===== src/rtl/vend_ctrl.sv =====
// vend_ctrl: multi-item vending controller with serial change return.
// Per-item stock counters are built only when VEND_STOCK_EN is defined.
module vend_ctrl #(
  parameter int PRICE      = 5,
  parameter int NUM_ITEMS  = 4,
  parameter int MAX_CREDIT = 20,
  parameter int CREDIT_W   = 5,
  parameter int STOCK_INIT = 3
) (
  input  logic                         clk,
  input  logic                         rst_n,
  input  logic                         coin_half,
  input  logic                         coin_one,
  input  logic                         sel_valid,
  input  logic [$clog2(NUM_ITEMS)-1:0] sel_id,
  input  logic                         cancel,
  input  logic                         restock,
  output logic                         drink,
  output logic [$clog2(NUM_ITEMS)-1:0] drink_id,
  output logic                         change,
  output logic                         coin_reject,
  output logic                         sel_error,
  output logic [CREDIT_W-1:0]          credit,
  output logic                         busy,
  output logic [NUM_ITEMS-1:0]         sold_out
);

  localparam int IW = $clog2(NUM_ITEMS);
  localparam int SW = $clog2(STOCK_INIT + 1);
  localparam logic [CREDIT_W+1:0] L_MAX   = (CREDIT_W+2)'(MAX_CREDIT);
  localparam logic [CREDIT_W-1:0] L_PRICE = CREDIT_W'(PRICE);
  localparam logic [CREDIT_W-1:0] L_ONE   = CREDIT_W'(1);

  typedef enum logic [1:0] {
    S_IDLE,
    S_VEND,
    S_CHANGE
  } state_t;

  state_t              r_state;
  state_t              w_state;
  logic [CREDIT_W-1:0] r_credit;
  logic [CREDIT_W-1:0] w_credit;
  logic [CREDIT_W-1:0] w_eff;
  logic [CREDIT_W+1:0] w_sum;
  logic [IW-1:0]       r_id;
  logic [IW-1:0]       w_id;
  logic                r_drink;
  logic                w_drink;
  logic                r_change;
  logic                w_change;
  logic                r_rej;
  logic                w_rej;
  logic                r_serr;
  logic                w_serr;
  logic                r_busy;
  logic                w_accept;
  logic                w_coin;
  logic                w_coin_ok;
  logic                w_in_stock;
  logic                w_sel_ok;
  logic [NUM_ITEMS-1:0] w_hit;

  assign w_coin    = coin_half | coin_one;
  assign w_sum     = {2'b00, r_credit}
                   + {{CREDIT_W{1'b0}}, coin_one, coin_half};
  assign w_coin_ok = (w_sum <= L_MAX);
  assign w_eff     = w_coin_ok ? w_sum[CREDIT_W-1:0] : r_credit;

  // one-hot decode; an out-of-range id matches nothing
  always_comb begin
    w_hit = '0;
    for (int i = 0; i < NUM_ITEMS; i++)
      w_hit[i] = (sel_id == IW'(i));
  end

  assign w_sel_ok = (|w_hit) & w_in_stock & (w_eff >= L_PRICE);

`ifdef VEND_STOCK_EN
  localparam logic [SW-1:0] L_SINIT = SW'(STOCK_INIT);
  localparam logic [SW-1:0] L_SONE  = SW'(1);

  logic [SW-1:0]        r_stock [NUM_ITEMS];
  logic [SW-1:0]        w_stock [NUM_ITEMS];
  logic [NUM_ITEMS-1:0] r_sold;
  logic [NUM_ITEMS-1:0] w_sold;

  assign w_in_stock = |(w_hit & ~r_sold);

  // restock first, so a same-cycle vend leaves STOCK_INIT-1
  always_comb begin
    w_sold = '0;
    for (int i = 0; i < NUM_ITEMS; i++) begin
      w_stock[i] = restock ? L_SINIT : r_stock[i];
      if (w_accept && w_hit[i])
        w_stock[i] = w_stock[i] - L_SONE;
      w_sold[i] = (w_stock[i] == '0);
    end
  end

  always_ff @(posedge clk or negedge rst_n) begin
    if (!rst_n) begin
      for (int i = 0; i < NUM_ITEMS; i++)
        r_stock[i] <= L_SINIT;
      r_sold <= '0;
    end else begin
      for (int i = 0; i < NUM_ITEMS; i++)
        r_stock[i] <= w_stock[i];
      r_sold <= w_sold;
    end
  end

  assign sold_out = r_sold;
`else
  logic w_unused;

  assign w_unused   = restock;
  assign w_in_stock = 1'b1;
  assign sold_out   = '0;
`endif

  always_comb begin
    w_state  = r_state;
    w_credit = r_credit;
    w_id     = r_id;
    w_drink  = 1'b0;
    w_change = 1'b0;
    w_rej    = 1'b0;
    w_serr   = 1'b0;
    w_accept = 1'b0;
    unique case (r_state)
      S_IDLE: begin
        w_rej    = w_coin & ~w_coin_ok;
        w_credit = w_eff;
        if (cancel) begin
          if (w_eff != '0) begin
            w_state  = S_CHANGE;
            w_change = 1'b1;
            w_credit = w_eff - L_ONE;
          end
        end else if (sel_valid) begin
          if (w_sel_ok) begin
            w_accept = 1'b1;
            w_id     = sel_id;
            w_drink  = 1'b1;
            w_credit = w_eff - L_PRICE;
            w_state  = S_VEND;
          end else begin
            w_serr = 1'b1;
          end
        end
      end
      S_VEND, S_CHANGE: begin
        w_rej = w_coin;
        if (r_credit != '0) begin
          w_state  = S_CHANGE;
          w_change = 1'b1;
          w_credit = r_credit - L_ONE;
        end else begin
          w_state = S_IDLE;
        end
      end
      default: w_state = S_IDLE;
    endcase
  end

  always_ff @(posedge clk or negedge rst_n) begin
    if (!rst_n) begin
      r_state  <= S_IDLE;
      r_credit <= '0;
      r_id     <= '0;
      r_drink  <= 1'b0;
      r_change <= 1'b0;
      r_rej    <= 1'b0;
      r_serr   <= 1'b0;
      r_busy   <= 1'b0;
    end else begin
      r_state  <= w_state;
      r_credit <= w_credit;
      r_id     <= w_id;
      r_drink  <= w_drink;
      r_change <= w_change;
      r_rej    <= w_rej;
      r_serr   <= w_serr;
      r_busy   <= (w_state != S_IDLE);
    end
  end

  assign drink       = r_drink;
  assign drink_id    = r_id;
  assign change      = r_change;
  assign coin_reject = r_rej;
  assign sel_error   = r_serr;
  assign credit      = r_credit;
  assign busy        = r_busy;

endmodule


===== config.mk =====
export PLATFORM = ihp-sg13g2
export DESIGN_NAME = vend_ctrl
export DESIGN_NICKNAME = d
export VERILOG_FILES = /design/src/rtl/vend_ctrl.sv
export SDC_FILE = /design/constraint.sdc
export NUM_CORES = 1
export LEC_CHECK = 0
export BUFFER_PORTS_ARGS = -buffer_cell sg13g2_buf_2
export CORE_MARGIN = 20
export CORE_UTILIZATION = 45
export CTS_CLUSTER_SIZE = 5
export DETAILED_ROUTE_END_ITERATION = 8
export PLACE_DENSITY = 0.73
export SLEW_MARGIN = 10
export SYNTH_ARGS = -nofsm -noshare
export SYNTH_HDL_FRONTEND = slang
export SYNTH_SLANG_ARGS = --single-unit
export TNS_END_PERCENT = 1

===== constraint.sdc =====
create_clock -name clk -period 1.9 [get_ports clk]
set_input_delay 0.38 -clock clk [delete_from_list [all_inputs] [get_ports clk]]
set_output_delay 0.38 -clock clk [all_outputs]
set_load 0.03 [all_outputs]

==> flow_summary.yaml <==
routing:
  vias_per_cell: 6.31
  dr_wl_metal4_microns: 140
  wl_metal2_microns: 2410
  antenna_left: 0
  vias: 1136
  routedWlPerCell_microns: 23.0
  drc: 0
  wl_metal3_microns: 1600
  drtIter0Drc: 94
  drt_pass1_iterations: 4
  finalWirelength_microns: 4140
clock_tree:
  cts_tree: "done"
  cts-hold-fix-buffers: 0
  cts_root_buf: "buf_2"
  cts.sinks: 12
  insertion_delay_ns: 0.16
  cts_buffers: 3
  clk_pin_slew_ns: 0.06
  clk_path_buf_depth: 2
  h-tree-depth: 1
timing:
  finalSetupViolations: 0
  skew_ns: 0.00585
  fanout_violations: 0
  tightest_slew_ns: 0.281
  rsz0062_at_grt: "no"
  fin_tns_setup_ns: 0
  report.final.slew_viol_count: 0
  max_freq_ghz: 0.590
  fin_crit_ns: 1.69
  relSlewSlack: 0.888
  finalHoldViolations: 0
  fin_crit_sh: 0.892
worst_setup_path:
  path_depth: 10
  reg2reg_depth: 10
  worstPathBufferInverterCount: 2
  crit_path_end: "credit[3]$_DFFE_PN0P_"
  slowest_delay_ns: 0.28
  r2r_end: "credit[3]$_DFFE_PN0P_"
  worstSetupPathType: "register to register"
  cp_slowest_cell: "dfrbpq_1"
  cp.required_ns: 1.93
  worstPathArrival_ns: 1.72
  cpMostUsedCell: "a221oi_1"
  crit_chain: "buf_1 > nor2_1 > o21ai_1 > nand2_1 > a21o_1 > a221oi_1 > buf_2 > a21oi_2 > or2_1 > a221oi_1"
  reg2reg_from: "credit[1]$_DFFE_PN0P_"
  start_kind: "register"
  r2r_slack_ns: 0.21
  crit_path_start: "credit[1]$_DFFE_PN0P_"
  crit_family: "compound AO/OA/AOI/OAI gates"
  path_max_fanout: 8
  critPathCaptureType: "register"
yosys:
  ys.flop_type: "dfrbpq_1"
  ys_seq_elements: 12
  yosys.area.top_type: "dfrbpq_1"
  postSynthAreaPerCell_sq_um: 12.6
  syn_area_sq_um: 1980
  ys_seq_area_frac: 0.296
  ys_types: 32
  synth.top_cell.area_share: 0.296
  synth-warning-count: 1
  netlist_instances: 157
  synth_area_leaders: "dfrbpq_1, o21ai_1, nor2_1, and2_1, nand2_1"
grt:
  grt_pass1_vias: 1127
  grt_pass1_wl_microns: 6730
  grt_overflow: 0
  antenna_found_initial: 0
  grtUsageTotal: 0.0532
  grt_max_degree: 9
hold_path:
  hold_class: "register to register"
die:
  die_height_microns: 106
  io_pins: 25
  initial_core_util: 0.499
  dieArea_sq_um: 11300
  core_sq_um: 3980
  n_tap_cell: 0
  die_w_microns: 106
  rows: 16
placement:
  hpwl_microns: 3490
  gp_congestion: 0.474
  io_buffers: 19
layout:
  area_growth_pct: 8.42
  nFillCells: 247
  layout-drive-gt1-share: 0.156
  final_common_cell: "buf_2"
  fin_util: 0.541
  seqCellArea_sq_um: 588
  fin_nets: 191
  final_cell_mix: "buf_2, o21ai_1, nor2_1"
  diodes: 0
  multi_input_area_sq_um: 1230
status:
  outcome: "complete, no violations"
power:
  vdd_drop_max_v: 0.00543
  p_total_mw: 1.57
  cellLeakagePower_nw: 121
  powerDensity_nw_per_um2: 732
job:
  maxCapViolations: 0
-- synthesized netlist by cell type, types with 5 or more instances --
library cell,count
o21ai_1,19
nor2_1,18
nand2_1,14
and2_1,12
dfrbpq_1,12
a21oi_1,8
or2_1,7
a221oi_1,6
buf_2,5
inv_1,5
nand3_1,5
nor3_1,5
-- metal layers --
layer / track usage / share of wire / vias up
Metal3: 0.0734 / 0.39 / 32
Metal5: 0 / 0 / -
Metal2: 0.149 / 0.58 / 510
Metal1: - / - / 594
Metal4: 0 / 0.034 / 0
-- logic make-up after synthesis --
family,count (synthesis),synth area share
and+or+nand+nor,80,0.357
AOI/OAI and AO/OA,40,0.209
buffers and inverters,17,0.0787
DFF,12,0.296
xor gates and xnor gates,5,0.0366
muxes,2,0.0183
other,1,0.00366
-- per-stage QoR --
step	instances	hold WS (ns)	worst slack (ns)	area (sq um)
finish	180	0.326	0.206	2150
global route	180	0.335	0.0536	2150
CTS	180	0.329	0.197	2150
detailed placement	177	0.309	0.0631	2120
global placement	177	0.308	0.0923	2120
floorplan	160	0.395	0.353	2000
-- what timing repair did --
action / 4_1_cts / 5_1_grt
endpoints found under the setup margin: 0 / 1
setup buffers: 0 / 0
resized for setup: 0 / 1
-- how the worst min path moves through the flow --
| stage | from | to | slack (ns) | depth (start not counted) |
|---|---|---|---|---|
| finish | drink_id[1]$_DFFE_PN0P_ | drink_id[1]$_DFFE_PN0P_ | 0.33 | 1 |
| global route | drink_id[1]$_DFFE_PN0P_ | drink_id[1]$_DFFE_PN0P_ | 0.34 | 1 |
| CTS | drink_id[1]$_DFFE_PN0P_ | drink_id[1]$_DFFE_PN0P_ | 0.33 | 1 |
| detailed placement | drink_id[1]$_DFFE_PN0P_ | drink_id[1]$_DFFE_PN0P_ | 0.31 | 1 |
| global placement | drink_id[0]$_DFFE_PN0P_ | drink_id[0]$_DFFE_PN0P_ | 0.31 | 1 |
| floorplan | drink_id[0]$_DFFE_PN0P_ | drink_id[0]$_DFFE_PN0P_ | 0.39 | 1 |
-- registers in the layout (all words and copies together) (netlist names) --
name and cells:
busy 1, change 1, coin_reject 1, credit 5, drink_id 2, r_state 1, sel_error 1
-- final cells by class --
class                           count  share of cell area
Multi-Input combinational cell    127               0.573
Inverter                            6              0.0160
Sequential cell                    12               0.273
Timing Repair Buffer               28               0.111
Clock buffer                        3              0.0127
Tie cell                            4              0.0135
-- power breakdown --
group          switching (mW)  internal [mW]  total (mW)
combinational           0.574          0.354       0.929
sequential             0.0755          0.494       0.569
clock                  0.0452         0.0315      0.0768
total                   0.695          0.879        1.57
No activity file was read; power rests on OpenSTA's default activity.
